## config.mk

```make
export PLATFORM = ihp-sg13g2
export DESIGN_NAME = elevator_controller_flat
export DESIGN_NICKNAME = d
export VERILOG_FILES = /design/src/rtl/elevator_pkg.sv /design/src/rtl/elevator_controller_if.sv /design/src/rtl/elevator_req_sched.sv /design/src/rtl/elevator_controller.sv /design/src/flat_wrapper.sv
export SDC_FILE = /design/constraint.sdc
export NUM_CORES = 1
export LEC_CHECK = 0
export BUFFER_PORTS_ARGS = -buffer_cell sg13g2_buf_2
export CORE_MARGIN = 24
export CORE_UTILIZATION = 40
export CTS_BUF_LIST = sg13g2_buf_8
export DETAILED_ROUTE_END_ITERATION = 10
export PLACE_DENSITY_LB_ADDON = 0.2
export SKIP_LAST_GASP = 1
export SLEW_MARGIN = 10
export SYNTH_ARGS = -nofsm -noshare
export SYNTH_HDL_FRONTEND = slang
export SYNTH_SLANG_ARGS = --single-unit
```

## constraint.sdc

```tcl
create_clock -name clock -period 3.3 [get_ports clock]
set_input_delay 0.165 -clock clock [delete_from_list [all_inputs] [get_ports clock]]
set_output_delay 0.165 -clock clock [all_outputs]
set_load 0.05 [all_outputs]
```

## src/rtl/elevator_pkg.sv

```systemverilog
// Shared encodings and the car FSM state type for the elevator controller slice.
package elevator_pkg;

  localparam logic [1:0] ENG_IDLE = 2'd0;
  localparam logic [1:0] ENG_DOWN = 2'd1;
  localparam logic [1:0] ENG_UP   = 2'd2;

  localparam logic [1:0] DOOR_CMD_IDLE  = 2'd0;
  localparam logic [1:0] DOOR_CMD_OPEN  = 2'd1;
  localparam logic [1:0] DOOR_CMD_CLOSE = 2'd2;

  localparam logic [1:0] SDOOR_BETWEEN = 2'd0;
  localparam logic [1:0] SDOOR_OPEN    = 2'd1;
  localparam logic [1:0] SDOOR_CLOSED  = 2'd2;

  typedef enum logic [2:0] {
    IDLE, MOVE_UP, MOVE_DOWN, DOOR_OPEN, DWELL, DOOR_CLOSE, FAULT
  } state_t;

  typedef enum logic {DIR_UP = 1'b0, DIR_DOWN = 1'b1} dir_t;

  // States in which the plant owes us a sensor event within the timeout.
  function automatic logic watched(state_t s);
    return (s == MOVE_UP) || (s == MOVE_DOWN) || (s == DOOR_OPEN) || (s == DOOR_CLOSE);
  endfunction

  function automatic logic [1:0] engine_of(state_t s);
    case (s)
      MOVE_UP:   return ENG_UP;
      MOVE_DOWN: return ENG_DOWN;
      default:   return ENG_IDLE;
    endcase
  endfunction

  function automatic logic [1:0] door_of(state_t s);
    case (s)
      DOOR_OPEN:  return DOOR_CMD_OPEN;
      DOOR_CLOSE: return DOOR_CMD_CLOSE;
      default:    return DOOR_CMD_IDLE;
    endcase
  endfunction

endpackage

```

## src/rtl/elevator_controller_if.sv

```systemverilog
// Bus between the car controller and the plant/call panel.
interface elevator_controller_if #(
  parameter int BUTTONS_WIDTH = 8,
  parameter int FLOOR_W       = $clog2(BUTTONS_WIDTH)
);
  import elevator_pkg::*;

  // No valid/ready here: buttons are levels sampled every cycle, sensor_up/down
  // are single-cycle pulses, sensor_door is a level; commands are registered levels.
  logic [BUTTONS_WIDTH-1:0] buttons;
  logic [1:0]               sensor_door;
  logic                     sensor_up;
  logic                     sensor_down;
  logic [1:0]               engine;
  logic [1:0]               door;
  logic [FLOOR_W-1:0]       floor;
  logic [BUTTONS_WIDTH-1:0] pending;
  logic                     busy;
  logic                     fault;
  state_t                   state;

  modport master (
    output buttons, sensor_door, sensor_up, sensor_down,
    input  engine, door, floor, pending, busy, fault, state
  );

  modport slave (
    input  buttons, sensor_door, sensor_up, sensor_down,
    output engine, door, floor, pending, busy, fault, state
  );

endinterface

```

## src/rtl/elevator_req_sched.sv

```systemverilog
// SCAN helper: reports whether calls are pending above, below or at the current floor.
module elevator_req_sched #(
  parameter int BUTTONS_WIDTH = 8,
  parameter int FLOOR_W       = $clog2(BUTTONS_WIDTH)
) (
  input  logic [BUTTONS_WIDTH-1:0] pending,
  input  logic [FLOOR_W-1:0]       floor,
  output logic                     any_above,
  output logic                     any_below,
  output logic                     here
);

  always_comb begin
    any_above = 1'b0;
    any_below = 1'b0;
    for (int i = 0; i < BUTTONS_WIDTH; i++) begin
      if ((i > int'(floor)) && pending[i]) any_above = 1'b1;
      if ((i < int'(floor)) && pending[i]) any_below = 1'b1;
    end
  end

  assign here = pending[floor];

endmodule

```

## src/rtl/elevator_controller.sv

```systemverilog
// Elevator car FSM: latches calls, serves them in SCAN order, sequences the door,
// and parks in a sticky FAULT when a sensor event does not arrive in time.
module elevator_controller
  import elevator_pkg::*;
#(
  parameter int BUTTONS_WIDTH = 8,
  parameter int FLOOR_W       = $clog2(BUTTONS_WIDTH),
  parameter int DOOR_DWELL    = 20,
  parameter int TIMEOUT       = 64
) (
  input  logic                  clock,
  input  logic                  an_reset,
  elevator_controller_if.slave  bus
);

  localparam int                 DW_W = $clog2(DOOR_DWELL + 1);
  localparam int                 WD_W = $clog2(TIMEOUT + 1);
  localparam logic [FLOOR_W-1:0] TOP  = FLOOR_W'(BUTTONS_WIDTH - 1);

  state_t                   state, next_state;
  dir_t                     dir_q, dir_next;
  logic [FLOOR_W-1:0]       floor_q, floor_next, floor_up, floor_dn;
  logic [BUTTONS_WIDTH-1:0] pending_q, pending_next, accept, pend_now, clear_mask;
  logic [DW_W-1:0]          dwell_q, dwell_next;
  logic [WD_W-1:0]          wd_q, wd_next;
  logic [1:0]               engine_q, door_q;
  logic                     busy_q, fault_q;
  logic                     any_above, any_below, here;
  logic                     cur_btn, pulse_ok, clear_cur;

  elevator_req_sched #(
    .BUTTONS_WIDTH (BUTTONS_WIDTH),
    .FLOOR_W       (FLOOR_W)
  ) u_sched (
    .pending   (pending_q),
    .floor     (floor_q),
    .any_above (any_above),
    .any_below (any_below),
    .here      (here)
  );

  assign floor_up = floor_q + 1'b1;
  assign floor_dn = floor_q - 1'b1;
  assign cur_btn  = bus.buttons[floor_q];

  always_comb begin
    next_state = state;
    dir_next   = dir_q;
    floor_next = floor_q;
    dwell_next = dwell_q;
    pulse_ok   = 1'b0;
    clear_cur  = 1'b0;
    accept     = bus.buttons;
    clear_mask = '0;

    // With the door at this floor, its button is a "hold the door" request, not a call.
    case (state)
      DWELL, DOOR_CLOSE: accept[floor_q] = 1'b0;
      FAULT:             accept = '0;
      default:           ;
    endcase
    pend_now = pending_q | accept;

    case (state)
      IDLE: begin
        if (here) begin
          next_state = DOOR_OPEN;
        end else if (any_above && ((dir_q == DIR_UP) || !any_below)) begin
          dir_next   = DIR_UP;
          next_state = MOVE_UP;
        end else if (any_below) begin
          dir_next   = DIR_DOWN;
          next_state = MOVE_DOWN;
        end
      end
      MOVE_UP: begin
        if (bus.sensor_up) begin
          if (floor_q == TOP) begin
            next_state = IDLE;
          end else begin
            pulse_ok   = 1'b1;
            floor_next = floor_up;
            if (pend_now[floor_up]) next_state = DOOR_OPEN;
          end
        end
      end
      MOVE_DOWN: begin
        if (bus.sensor_down) begin
          if (floor_q == '0) begin
            next_state = IDLE;
          end else begin
            pulse_ok   = 1'b1;
            floor_next = floor_dn;
            if (pend_now[floor_dn]) next_state = DOOR_OPEN;
          end
        end
      end
      DOOR_OPEN: begin
        if (bus.sensor_door == SDOOR_OPEN) begin
          clear_cur  = 1'b1;
          dwell_next = '0;
          next_state = DWELL;
        end
      end
      DWELL: begin
        if (cur_btn) begin
          dwell_next = '0;
        end else if (dwell_q == DW_W'(DOOR_DWELL - 1)) begin
          next_state = DOOR_CLOSE;
        end else begin
          dwell_next = dwell_q + 1'b1;
        end
      end
      DOOR_CLOSE: begin
        if (cur_btn) begin
          next_state = DOOR_OPEN;
        end else if (bus.sensor_door == SDOOR_CLOSED) begin
          next_state = IDLE;
        end
      end
      default: ;
    endcase

    if (watched(state) && (next_state == state) && !pulse_ok && (wd_q == WD_W'(TIMEOUT - 1))) begin
      next_state = FAULT;
    end

    if ((next_state != state) || pulse_ok || !watched(state)) wd_next = '0;
    else                                                      wd_next = wd_q + 1'b1;

    if (clear_cur) clear_mask[floor_q] = 1'b1;
    pending_next = pend_now & ~clear_mask;
  end

  always_ff @(posedge clock or negedge an_reset) begin
    if (!an_reset) begin
      state     <= IDLE;
      dir_q     <= DIR_UP;
      floor_q   <= '0;
      pending_q <= '0;
      dwell_q   <= '0;
      wd_q      <= '0;
      engine_q  <= ENG_IDLE;
      door_q    <= DOOR_CMD_IDLE;
      busy_q    <= 1'b0;
      fault_q   <= 1'b0;
    end else begin
      state     <= next_state;
      dir_q     <= dir_next;
      floor_q   <= floor_next;
      pending_q <= pending_next;
      dwell_q   <= dwell_next;
      wd_q      <= wd_next;
      engine_q  <= engine_of(next_state);
      door_q    <= door_of(next_state);
      busy_q    <= (next_state != IDLE);
      fault_q   <= (next_state == FAULT);
    end
  end

  assign bus.engine  = engine_q;
  assign bus.door    = door_q;
  assign bus.floor   = floor_q;
  assign bus.pending = pending_q;
  assign bus.busy    = busy_q;
  assign bus.fault   = fault_q;
  assign bus.state   = state;

endmodule
```

## src/flat_wrapper.sv

```systemverilog
// flat-port wrapper written by rule: the top's interface ports become plain ports
module elevator_controller_flat import elevator_pkg::*;
#(
  parameter int BUTTONS_WIDTH = 8,
  parameter int FLOOR_W       = $clog2(BUTTONS_WIDTH),
  parameter int DOOR_DWELL    = 20,
  parameter int TIMEOUT       = 64
)
  (clock, an_reset, bus_buttons, bus_sensor_door, bus_sensor_up, bus_sensor_down, bus_engine, bus_door, bus_floor, bus_pending, bus_busy, bus_fault, bus_state);
  elevator_controller_if #(.BUTTONS_WIDTH(BUTTONS_WIDTH), .FLOOR_W(FLOOR_W)) bus_i ();
  input  logic clock;
  input  logic an_reset;
  input wire logic [$bits(bus_i.buttons)-1:0] bus_buttons;
  input wire logic [$bits(bus_i.sensor_door)-1:0] bus_sensor_door;
  input wire logic [$bits(bus_i.sensor_up)-1:0] bus_sensor_up;
  input wire logic [$bits(bus_i.sensor_down)-1:0] bus_sensor_down;
  output wire logic [$bits(bus_i.engine)-1:0] bus_engine;
  output wire logic [$bits(bus_i.door)-1:0] bus_door;
  output wire logic [$bits(bus_i.floor)-1:0] bus_floor;
  output wire logic [$bits(bus_i.pending)-1:0] bus_pending;
  output wire logic [$bits(bus_i.busy)-1:0] bus_busy;
  output wire logic [$bits(bus_i.fault)-1:0] bus_fault;
  output wire logic [$bits(bus_i.state)-1:0] bus_state;
  assign bus_i.buttons = bus_buttons;
  assign bus_i.sensor_door = bus_sensor_door;
  assign bus_i.sensor_up = bus_sensor_up;
  assign bus_i.sensor_down = bus_sensor_down;
  assign bus_engine = bus_i.engine;
  assign bus_door = bus_i.door;
  assign bus_floor = bus_i.floor;
  assign bus_pending = bus_i.pending;
  assign bus_busy = bus_i.busy;
  assign bus_fault = bus_i.fault;
  assign bus_state = bus_i.state;
  elevator_controller #(.BUTTONS_WIDTH(BUTTONS_WIDTH), .FLOOR_W(FLOOR_W), .DOOR_DWELL(DOOR_DWELL), .TIMEOUT(TIMEOUT)) u_core (.clock(clock), .an_reset(an_reset), .bus(bus_i));
endmodule
```

# ---- Word-level counts from Yosys, hierarchy flattened
# Index checks and enable logic that the tools add are counted.
# W data, S select, Z words.
dict set report totals {
  ff_bits 33
  out_inout_bits 20
}
dict set report classes {
  add_sub_neg 4
  magnitude_cmp 18
  n_eq_ne 24
  muxes 63
  bitwise 7
  n_reduce_logical 38
}
# cell count
set ops {}
lappend ops {{$mux W3} 19}
lappend ops {{$mux W1} 27}
lappend ops {{$logic_and A1 B1 Y1} 19}
lappend ops {{$eq A3 B3 Y1 const B} 6}
lappend ops {{$pmux W3 S6} 1}
lappend ops {{$and A8 B8 Y8} 2}
lappend ops {{$not A8 Y8} 2}
lappend ops {{$pmux W8 S2} 1}
lappend ops {{$mux W5} 3}
lappend ops {{$bmux W1 S3} 4}
lappend ops {{$eq A3 B2 Y1 const B} 4}
lappend ops {{$gt A3 B3 Y1 const A} 4}
lappend ops {{$lt A3 B4 Y1 const B} 3}
lappend ops {{$pmux W5 S2} 1}
lappend ops {{$lt A3 B3 Y1 const A} 3}
lappend ops {{$mux W8} 1}
lappend ops {{$ne A2 B2 Y1 const B} 4}
lappend ops {{$or A8 B8 Y8} 1}
lappend ops {{$pmux W2 S2} 2}
lappend ops {{$add A7 B1 Y7 const B} 1}
lappend ops {{$eq A7 B6 Y1 const B} 1}
lappend ops {{$mux W7} 1}
lappend ops {{$eq A3 B1 Y1 const B} 2}
lappend ops {{$gt A2 B3 Y1 const A} 2}
lappend ops {{other kinds (26)} 40}

# ---- Logic depth before layout (Yosys ltp)
# Gate-level depths: netlist of the first run.
dict set report logic_depth {
  depth_word 24
  depth_mapped 9
  depth_no_buf 7
}

# ---- Modules after synthesis
# A second synthesis of the first run with hierarchy kept.
dict set report unflattened {
  hier_cells 288
  area_unflattened_um2 4259.6
}
# mod instances cells_each area_each_um2 seq_area_each_um2
set modules_own_cells {}
lappend modules_own_cells {elevator_controller 1 259 3896.8 1616.6}
lappend modules_own_cells {elevator_req_sched 1 29 362.9 0.0}

# ---- Worst setup path after synthesis of the first run
# OpenSTA, ideal clock, no wires.
dict set report synth_path {
  path_kind {register to register}
  from {reg u_core.floor_q[0], in the netlist u_core.bus.floor[0]}
  to {reg u_core.busy_q, in the netlist u_core.bus.busy}
  setup_ns 0.124
  t_arrival_ns 1.471
  slack_ns 1.706
  path_stages_with_launch 8
  path_buffers 1
  synth_period_minus_slack_ns 1.594
  cell_sequence {dfrbpq_1 > buf_16 > mux2_1 > mux4_1 > o21ai_1 > and3_1 > nand4_1 > or4_1}
}
dict set report synth_between {
  elab_chain_cells 21
}
# item line
set synth_lines {}
lappend synth_lines {{from (decl)} elevator_controller.sv:22} ;# logic [FLOOR_W-1:0] floor_q, floor_next, floor_up, floor_dn;
lappend synth_lines {{from (signal assigned)} elevator_controller.sv:150} ;# floor_q <= floor_next;
lappend synth_lines {{parallel branches: the longest is 19 deep, another holds $lt A3 B4 Y1} n/a}
lappend synth_lines {{$mux W3 *} elevator_controller.sv:124} ;# if (watched(state) && (next_state == state) && !pulse_ok && (wd_q == WD_W'(TIMEOUT - 1))) begin
lappend synth_lines {{$reduce_bool A3 Y1 *} elevator_controller.sv:156} ;# busy_q <= (next_state != IDLE);
lappend synth_lines {{to (signal assigned)} elevator_controller.sv:156}
lappend synth_lines {{to (decl)} elevator_controller.sv:27} ;# logic busy_q, fault_q;
# Mark *: on every way between the ends. The select of a mux whose other input is x is not followed.
# A chain may end at the register's enable or synchronous reset.

# ---- Worst setup path in the final report of the first run
dict set report layout_path {
  from {reg u_core.floor_q[0], in the netlist u_core.bus.floor[0]}
  to {reg u_core.engine_q[1], in the netlist u_core.bus.engine[1]}
}
dict set report layout_between {
  elab_chain_cells 22
}
# item line
set layout_lines {}
lappend layout_lines {{parallel branches: the longest is 19 deep, another holds $lt A3 B4 Y1} n/a}
lappend layout_lines {{$mux W3 *} elevator_controller.sv:124}
lappend layout_lines {{$eq A3 B2 Y1 / $eq A3 B1 Y1 (equally long branches)} elevator_pkg.sv:28} ;# case (s)
lappend layout_lines {{$pmux W2 S2 *} elevator_pkg.sv:28}
lappend layout_lines {{to (signal assigned)} elevator_controller.sv:154} ;# engine_q <= engine_of(next_state);
lappend layout_lines {{to (decl)} elevator_controller.sv:26} ;# logic [1:0] engine_q, door_q;
# Marks and branches as above.

==> flow_summary.yaml, run 1 <==
floorplanning:
  design.core.area_um2: 10700
  die_w_um: 153
  start_util_pct: 41.3
  ios: 34
  rows: 27
  nWellTaps: 0
  die_area_um2: 23400
  die_y_um: 153
placement:
  dp_cells: 340
  place_area_um2: 4580
  gp_congestion: 0.480
  place.port_buffers: 33
  dp_hpwl_um: 7490
  post-place-ws_ns: 1.54
run:
  maxCapViolCount: 0
timing:
  setup_viol: 0
  max_freq_mhz: 565
  drv_fanout: 0
  finalMaxSlewViolations: 0
  worst_pin_slew_ns: 0.376
  finalWorstSetupSlack_ns: 1.53
  period_share_pct: 53.6
  slew_headroom_pct: 85.0
  hold_viol_final: 0
  setup_tns_ns: 0
  finalCriticalPeriod_ns: 1.77
  rsz0062_at_grt: "false"
  fin_skew_ns: 0.00468
synthesis:
  postSynthCellCount: 302
  ys_ff_latch: 33
  synth_xor_area_share_pct: 2.30
  syn_avg_cell_area_um2: 14.6
  synth_compound_area_share_pct: 19.9
  netlist_top_cells_area: "dfrbpq_1 (37%), nor2_1 (5.8%), o21ai_1 (5.6%)"
  synth-simple-area-share_pct: 28.8
  synth_comb_area_leader: "simple AND/OR/NAND/NOR gates"
  syn-num-nets: 316
  synthFlopType: "dfrbpq_1"
  synthMuxAreaShare_pct: 4.24
  synth_top_cell_by_area: "dfrbpq_1"
  yosysSeqAreaShare_pct: 36.6
  synth_area_um2: 4410
  yosys_warnings: 1
  synth_top_area_share_pct: 36.6
  yosysUniqueCellTypes: 36
clock_network:
  cts_tree: "built"
  postCtsSetupRepairBufs: 0
  cts_hold_buffers: 0
  clock_path_buffers: 2
  post_cts_resized: 0
  cts_sinks: 33
  clk_latency_ns: 0.17
  numCtsBuffers: 9
  h-tree-depth: 3
  ctsRootBufferMaster: "buf_8"
  clkTransAtPathRegs_ns: 0.03
drt:
  drc: 0
  vias: 2386
  vias_per_cell: 6.70
  antenna_left: 0
  routed_wl_um: 9620
  drt_iter0_drc: 183
  wl_per_cell_um: 27.0
  dr.pass1.iters: 4
critical_path:
  cp-start-kind: "flop"
  worstSetupPathType: "reg2reg"
  reg2reg_from: "u_core.bus.floor[0]$_DFFE_PN0P_"
  crit_start: "u_core.bus.floor[0]$_DFFE_PN0P_"
  arrival_ns: 1.82
  endpoint_kind: "flop"
  required_ns: 3.35
  rr_endpoint: "u_core.bus.engine[1]$_DFF_PN0_"
  critPathCapture: "u_core.bus.engine[1]$_DFF_PN0_"
  path_max_fanout: 8
  ff2ff_setup_slack_ns: 1.53
  reg2reg_depth: 9
global_route:
  grt_antenna_before_repair: 0
  grt_max_degree: 9
  grt_pass1_wl_um: 15100
  globalRoute.totalOverflow: 0
  grt_pass1_vias: 2320
  gr-usage-all-layers_pct: 5.65
run_status:
  status: "finished clean"
final_layout:
  syn_to_final_growth_pct: 9.54
  n_fill_cell: 687
  drive_gt1_share_pct: 13.5
  antenna_cells: 0
  final_area_um2: 4830
  utilization_pct: 45.3
  finalNetCount: 365
  stdcell_count: 356
power_and_ir_drop:
  power.density_nw_per_um2: 181
  vdd_drop_max_mv: 1.97
  p_leak_nw: 380
worst_hold_path:
  hold_path_class: "in2reg"
## state kept, by name (all words and copies together), names as in the netlist
register,flops
u_core.bus.engine,2
u_core.bus.busy,1
u_core.bus.state,3
u_core.dir_q,1
u_core.wd_q,7
u_core.bus.fault,1
u_core.bus.door,2
u_core.dwell_q,5
u_core.bus.floor,3
u_core.bus.pending,8
## metrics by stage
step / power, mW / hold slack, ns
2_1_floorplan: 0.529 / 0.262
4_1_cts: 0.882 / 0.165
3_3_place_gp: 0.544 / 0.281
5_1_grt: 0.902 / 0.163
6_report: 0.874 / 0.178
3_5_place_dp: 0.544 / 0.293
## where the power goes
group	switching, mW	internal, mW	total, mW
Sequential	0.000000000000000259	0.518	0.518
Clock	0.128	0.206	0.335
Combinational	0.0125	0.00844	0.0210
Total	0.140	0.733	0.874
## cell usage in the layout (no fill, tap or decap), drive strengths merged, types with 3 or more instances in the layout
master / instances
buf: 64
nor2: 36
dfrbpq: 33
o21ai: 27
nand2: 25
a21oi: 24
inv: 20
nand3: 16
a21o: 13
a22oi: 12
nor3: 11
and3: 10
and2: 9
nor2b: 9
or2: 8
a221oi: 8
nand2b: 5
mux2: 4
xnor2: 4
mux4: 3
xor2: 3
nor4: 3
## cell usage after synthesis, types with 8 or more instances
master / count
o21ai_1: 27
and2_1: 9
nor2_1: 35
nand3_1: 16
nand2_1: 23
a221oi_1: 8
dfrbpq_1: 33
nor2b_1: 9
nor3_1: 11
and3_1: 10
a21o_1: 12
a22oi_1: 12
inv_1: 12
a21oi_1: 24
or2_1: 8
## cells by family after synthesis
kind of cell	after synthesis
DFF	33
xor gates and xnor gates	7
AOI/OAI and AO/OA	84
muxes	7
and+or+nand+nor	141
buffers and inverters	30
## area by class of cell
| cell class | instances | area, um^2 | share of cell area [%] |
|---|---|---|---|
| Clock buffer | 9 | 212 | 4.39 |
| Inverter | 13 | 72.6 | 1.50 |
| Timing Repair Buffer | 55 | 459 | 9.50 |
| Multi-Input combinational cell | 239 | 2430 | 50.4 |
| Clock inverter | 7 | 38.1 | 0.788 |
| Sequential cell | 33 | 1620 | 33.4 |
## routing by layer
layer	track usage, %	share of wire (%)	wire length, um
Metal5	0	0.14	13
Metal4	0	4.5	433
Metal3	8.94	44	4250
Metal2	14.2	51	4920
## worst max-delay path: stages (launching register included)
cell      delay [ns]
dfrbpq_1        0.25
buf_1           0.24
buf_1           0.20
and2_1          0.12
a221oi_1        0.07
a21o_1          0.13
a221oi_1        0.22
nor4_2          0.11
a221oi_1        0.20
and2_1          0.12
## how the worst min path moves through the flow
stage	from	to	slack (ns)	depth (start not counted)
global placement	u_core.wd_q[0]$_DFF_PN0_	u_core.wd_q[0]$_DFF_PN0_	0.28	1
floorplan	an_reset	u_core.bus.busy$_DFF_PN0_	0.26	0
CTS	bus_buttons[3]	u_core.bus.pending[3]$_DFF_PN0_	0.17	3
finish	bus_buttons[3]	u_core.bus.pending[3]$_DFF_PN0_	0.18	3
detailed placement	u_core.wd_q[0]$_DFF_PN0_	u_core.wd_q[0]$_DFF_PN0_	0.29	1
global route	bus_buttons[3]	u_core.bus.pending[3]$_DFF_PN0_	0.16	3
Note: power is estimated with default switching activity, not from simulation.
==> run 2, diff against run 1 <==
==> constraint.sdc (replaced) <==
create_clock -name clock -period 1.6 [get_ports clock]
set_input_delay 0.08 -clock clock [delete_from_list [all_inputs] [get_ports clock]]
set_output_delay 0.08 -clock clock [all_outputs]
set_load 0.05 [all_outputs]
==> run 2 against run 1 <==
Non-clock buffer count increased by 23. Via count increased by 3.9%. Worst hold slack got worse by 0.072 ns. Wire length increased by 3.9%. Setup slack got worse by 1.5 ns. Largest cell class unchanged. Largest power group unchanged. Highest routed layer is now Metal4.
==> flow_summary.yaml, run 2 (synthesized netlist as in run 1, its figures left out) <==
critical_path:
  endpoint_kind: "flop"
  reg2reg_depth: 9
  critPathSlowestCell: "o21ai_1"
  path_cells: "buf_8 -> buf_2 -> nand2_2 -> a21o_1 -> a22oi_1 -> a22oi_1 -> o21ai_1 -> nand2_2 -> or4_1"
  worstSetupPathType: "reg2reg"
  slowest_delay_ns: 0.23
  required_ns: 1.65
  cp-start-kind: "flop"
  path_max_fanout: 8
  arrival_ns: 1.60
global_route:
  grt_max_degree: 9
  grt_antenna_before_repair: 0
  grt_pass1_vias: 2369
  globalRoute.totalOverflow: 0
  grt_pass1_wl_um: 15600
  gr-usage-all-layers_pct: 5.82
drt:
  drt_iter0_drc: 158
  routed_wl_um: 9990
  drc: 0
  vias_per_cell: 6.54
  wl_per_cell_um: 26.4
  dr.pass1.iters: 4
  vias: 2479
  antenna_left: 0
clock_network:
  ctsRootBufferMaster: "buf_8"
  clk_latency_ns: 0.17
  cts_sinks: 33
  cts_tree: "built"
  clkTransAtPathRegs_ns: 0.03
  clock_path_buffers: 2
  h-tree-depth: 3
  numCtsBuffers: 9
floorplanning:
  start_util_pct: 41.3
  rows: 27
  die_w_um: 153
  die_area_um2: 23400
  ios: 34
  design.core.area_um2: 10700
  nWellTaps: 0
  die_y_um: 153
final_layout:
  largest_register_ffs: 8
  syn_to_final_growth_pct: 15.0
  final_cell_mix: "buf_2 (42), nor2_1 (35), buf_1 (32), dfrbpq_1 (30), o21ai_1 (27)"
  n_fill_cell: 671
  multi_input_area_um2: 2440
  antenna_cells: 0
  final_common_cell: "buf_2"
  drive_gt1_share_pct: 17.4
  final_area_um2: 5080
  utilization_pct: 47.5
  regArea_um2: 1620
  finalNetCount: 388
timing:
  finalMaxSlewViolations: 0
  slew_headroom_pct: 87.7
  rsz0062_at_grt: "true"
  period_share_pct: 96.8
  worst_pin_slew_ns: 0.309
  max_freq_mhz: 646
  setup_viol: 0
  worst_hold_slack_ns: 0.106
  fin_skew_ns: 0.00275
  finalCriticalPeriod_ns: 1.55
  drv_fanout: 0
  hold_viol_final: 0
placement:
  dp_hpwl_um: 7910
  gp_congestion: 0.485
  place.port_buffers: 33
  place_area_um2: 4770
power_and_ir_drop:
  vdd_drop_max_mv: 2.84
  power.density_nw_per_um2: 354
  p_total_mw: 1.80
  p_leak_nw: 369
worst_hold_path:
  hold_path_class: "in2reg"
  holdPathStages: 3
run:
  maxCapViolCount: 0
run_status:
  status: "finished clean"
[run 2: final timing paths]
check / startpoint / end / slack [ns]
max reg2reg: u_core.bus.floor[0]$_DFFE_PN0P_ / u_core.bus.busy$_DFF_PN0_ / 0.05
max: u_core.bus.floor[0]$_DFFE_PN0P_ / u_core.bus.busy$_DFF_PN0_ / 0.05
min reg2reg: u_core.wd_q[0]$_DFF_PN0_ / u_core.wd_q[0]$_DFF_PN0_ / 0.29
max in group asynchronous: an_reset / u_core.bus.pending[3]$_DFF_PN0_ / 1.13
min: bus_buttons[3] / u_core.bus.pending[3]$_DFF_PN0_ / 0.11
min in group asynchronous: an_reset / u_core.wd_q[4]$_DFF_PN0_ / 0.14
[run 2: timing repair]
item / 4_1_cts / 5_1_grt
setup buffers: 0 / 2
gates resized for setup: 0 / 13
hold buffers: 0 / 0
endpoints found under the hold margin: 0 / 0
endpoints found under the setup margin: 0 / 6
[run 2: final cells by class]
| class | instances | area share [%] |
|---|---|---|
| multi-input combinational | 239 | 48.1 |
| clock buffer | 9 | 4.18 |
| inverter | 13 | 1.43 |
| clock inverter | 7 | 0.751 |
| sequential | 33 | 32.0 |
| timing repair buffer | 78 | 13.6 |
[run 2: worst max-delay path: cells and delay by family, from the launching register on]
kind / cells / cell delay (ns)
buffers and inverters: 2 / 0.22
AO/OA/AOI/OAI: 4 / 0.61
flip-flops: 1 / 0.21
AND/OR/NAND/NOR: 3 / 0.39
[run 2: layer usage]
layer | routed length (um) | vias up | GRT usage, %
Metal5 | 0 | - | 0
Metal2 | 5230 | 1145 | 15.1
Metal3 | 4370 | 82 | 8.91
Metal1 | - | 1252 | -
Metal4 | 393 | 0 | 0
[run 2: where the power goes]
part	switching [mW]	internal (mW)	total, mW
sequential	0.000000000000000488	1.07	1.07
combinational	0.0255	0.0181	0.0436
clock	0.260	0.426	0.686
[run 2: metrics by stage]
stage / instances / setup TNS (ns) / setup WS (ns)
floorplan: 302 / 0 / 0.00554
global placement: 361 / 0 / 0.0742
detailed placement: 361 / 0 / 0.0622
CTS: 377 / 0 / 0.0530
global route: 379 / -0.00688 / -0.00410
finish: 379 / 0 / 0.0517
==> run 3, diff against run 2 <==
--- a/config.mk
+++ b/config.mk
@@ -5,7 +5,7 @@
 export SDC_FILE = /design/constraint.sdc
 export NUM_CORES = 1
 export LEC_CHECK = 0
-export BUFFER_PORTS_ARGS = -buffer_cell sg13g2_buf_2
+export BUFFER_PORTS_ARGS = -buffer_cell sg13g2_buf_4
 export CORE_MARGIN = 24
 export CORE_UTILIZATION = 40
 export CTS_BUF_LIST = sg13g2_buf_8
==> run 3 against run 2 <==
Via count increased by 0.32%. Count of clock-buffer cells in the layout unchanged. Utilization increased by 2.4 points. Critical endpoint unchanged. Global-route usage increased by 0.14 points. Power decreased by 0.17%.
==> flow_summary.yaml, run 3 (synthesized netlist as in run 1, its figures left out) <==
placement:
  gp_congestion: 0.493
  dp_hpwl_um: 8110
  place_area_um2: 5030
  dp_cells: 370
  post-place-ws_ns: 0.0495
  place.port_buffers: 33
final_layout:
  stdcell_count: 387
  largest_register_ffs: 8
  n_fill_cell: 643
  final_common_cell: "buf_1"
  final_cell_mix: "buf_1 (41), nor2_1 (35), buf_4 (35), dfrbpq_1 (32), o21ai_1 (27)"
  final_area_um2: 5330
  syn_to_final_growth_pct: 20.9
  finalNetCount: 396
  drive_gt1_share_pct: 16.3
  antenna_cells: 0
clock_network:
  clkTransAtPathRegs_ns: 0.03
  clk_latency_ns: 0.17
  cts_hold_buffers: 0
  cts_tree: "built"
  ctsRootBufferMaster: "buf_8"
  cts_sinks: 33
  clock_path_buffers: 2
  h-tree-depth: 3
  numCtsBuffers: 9
timing:
  finalWorstSetupSlack_ns: 0.0674
  worst_pin_slew_ns: 0.289
  slew_headroom_pct: 88.5
  finalMaxSlewViolations: 0
  setup_tns_ns: 0
  finalCriticalPeriod_ns: 1.53
  setup_viol: 0
  period_share_pct: 95.8
  hold_viol_final: 0
  max_freq_mhz: 653
  worst_hold_slack_ns: 0.0969
  rsz0062_at_grt: "true"
  fin_skew_ns: 0.00547
  drv_fanout: 0
power_and_ir_drop:
  combPwrFrac_pct: 2.8
  intPower_mw: 1.52
  power.density_nw_per_um2: 337
  p_leak_nw: 360
  netSwitchingPower_mw: 0.277
  pwr-share-clk_pct: 37.6
  p_sw_share_pct: 15.4
  pwr-share-seq_pct: 59.5
  vdd_drop_max_mv: 7.62
floorplanning:
  die_y_um: 153
  start_util_pct: 41.3
  die_w_um: 153
  nWellTaps: 0
  design.core.area_um2: 10700
  ios: 34
  die_area_um2: 23400
  rows: 27
critical_path:
  endpoint_kind: "flop"
  cp-start-kind: "flop"
  arrival_ns: 1.58
  path_max_fanout: 8
  required_ns: 1.65
  worstSetupPathType: "reg2reg"
worst_hold_path:
  hold_path_class: "in2reg"
run_status:
  status: "finished clean"
drt:
  vias: 2487
  antenna_left: 0
  wl_per_cell_um: 25.9
  dr.pass1.iters: 4
  vias_per_cell: 6.43
  routed_wl_um: 10000
  drt_iter0_drc: 175
  drc: 0
global_route:
  globalRoute.totalOverflow: 0
  grt_pass1_vias: 2518
  gr-usage-all-layers_pct: 5.96
  grt_antenna_before_repair: 0
  grt_pass1_wl_um: 15900
  grt_max_degree: 9
run:
  maxCapViolCount: 0
run 3: metal layers:
| metal | vias to the layer above | wire length [um] | global-route usage, % |
|---|---|---|---|
| Metal1 | 1267 | - | - |
| Metal2 | 1135 | 5170 | 15.3 |
| Metal3 | 85 | 4330 | 9.14 |
| Metal4 | 0 | 524 | 0.154 |
| Metal5 | - | 0 | 0 |
run 3: layout make-up:
| cell class | instances | area, um^2 | area share (%) |
|---|---|---|---|
| timing repair buffer | 86 | 940 | 17.6 |
| multi-input combinational | 239 | 2450 | 46.0 |
| sequential | 33 | 1620 | 30.3 |
| inverter | 13 | 72.6 | 1.36 |
| clock inverter | 7 | 38.1 | 0.714 |
| clock buffer | 9 | 212 | 3.98 |
run 3: final timing paths:
| path | start | end | slack (ns) | depth (start not counted) |
|---|---|---|---|---|
| hold / removal | bus_buttons[3] | u_core.bus.pending[3]$_DFF_PN0_ | 0.1 | 3 |
| setup / recovery | u_core.bus.state[1]$_DFF_PN0_ | u_core.bus.busy$_DFF_PN0_ | 0.07 | 8 |
| max in group asynchronous | an_reset | u_core.dir_q$_DFFE_PN0P_ | 1.07 | 3 |
| min in group asynchronous | an_reset | u_core.wd_q[2]$_DFF_PN0_ | 0.12 | 1 |
| setup reg to reg | u_core.bus.state[1]$_DFF_PN0_ | u_core.bus.busy$_DFF_PN0_ | 0.07 | 8 |
| hold reg to reg | u_core.wd_q[0]$_DFF_PN0_ | u_core.wd_q[0]$_DFF_PN0_ | 0.29 | 1 |
run 3: repair_timing:
| action | in CTS | in global routing |
|---|---|---|
| setup buffers | 0 | 3 |
| endpoints found under the setup margin | 0 | 8 |
| gates resized for setup | 0 | 5 |
run 3: power by group through the flow:
stage               registers (mW)  clock network (mW)  logic [mW]
finish                        1.07               0.676      0.0509
global route                  1.07               0.729      0.0558
CTS                           1.07               0.688      0.0511
detailed placement            1.08                   0      0.0509
global placement              1.08                   0      0.0509
floorplan                     1.08                   0      0.0125
run 3: critical path, cell delays in order, from the launching register on:
cell and delay (ns):
dfrbpq_1 0.21, buf_1 0.15, buf_1 0.22, nand3_1 0.12, nand3_1 0.11, o21ai_1 0.09
nor4_2 0.20, nand2_2 0.10, or4_1 0.21
run 3: through the flow:
stage                     util, %  power (mW)
after floorplan                 -        1.09
after global placement       47.1        1.13
after detailed placement     47.1        1.13
after global routing         49.9        1.85
final                        49.9        1.80
after CTS                    49.5        1.81
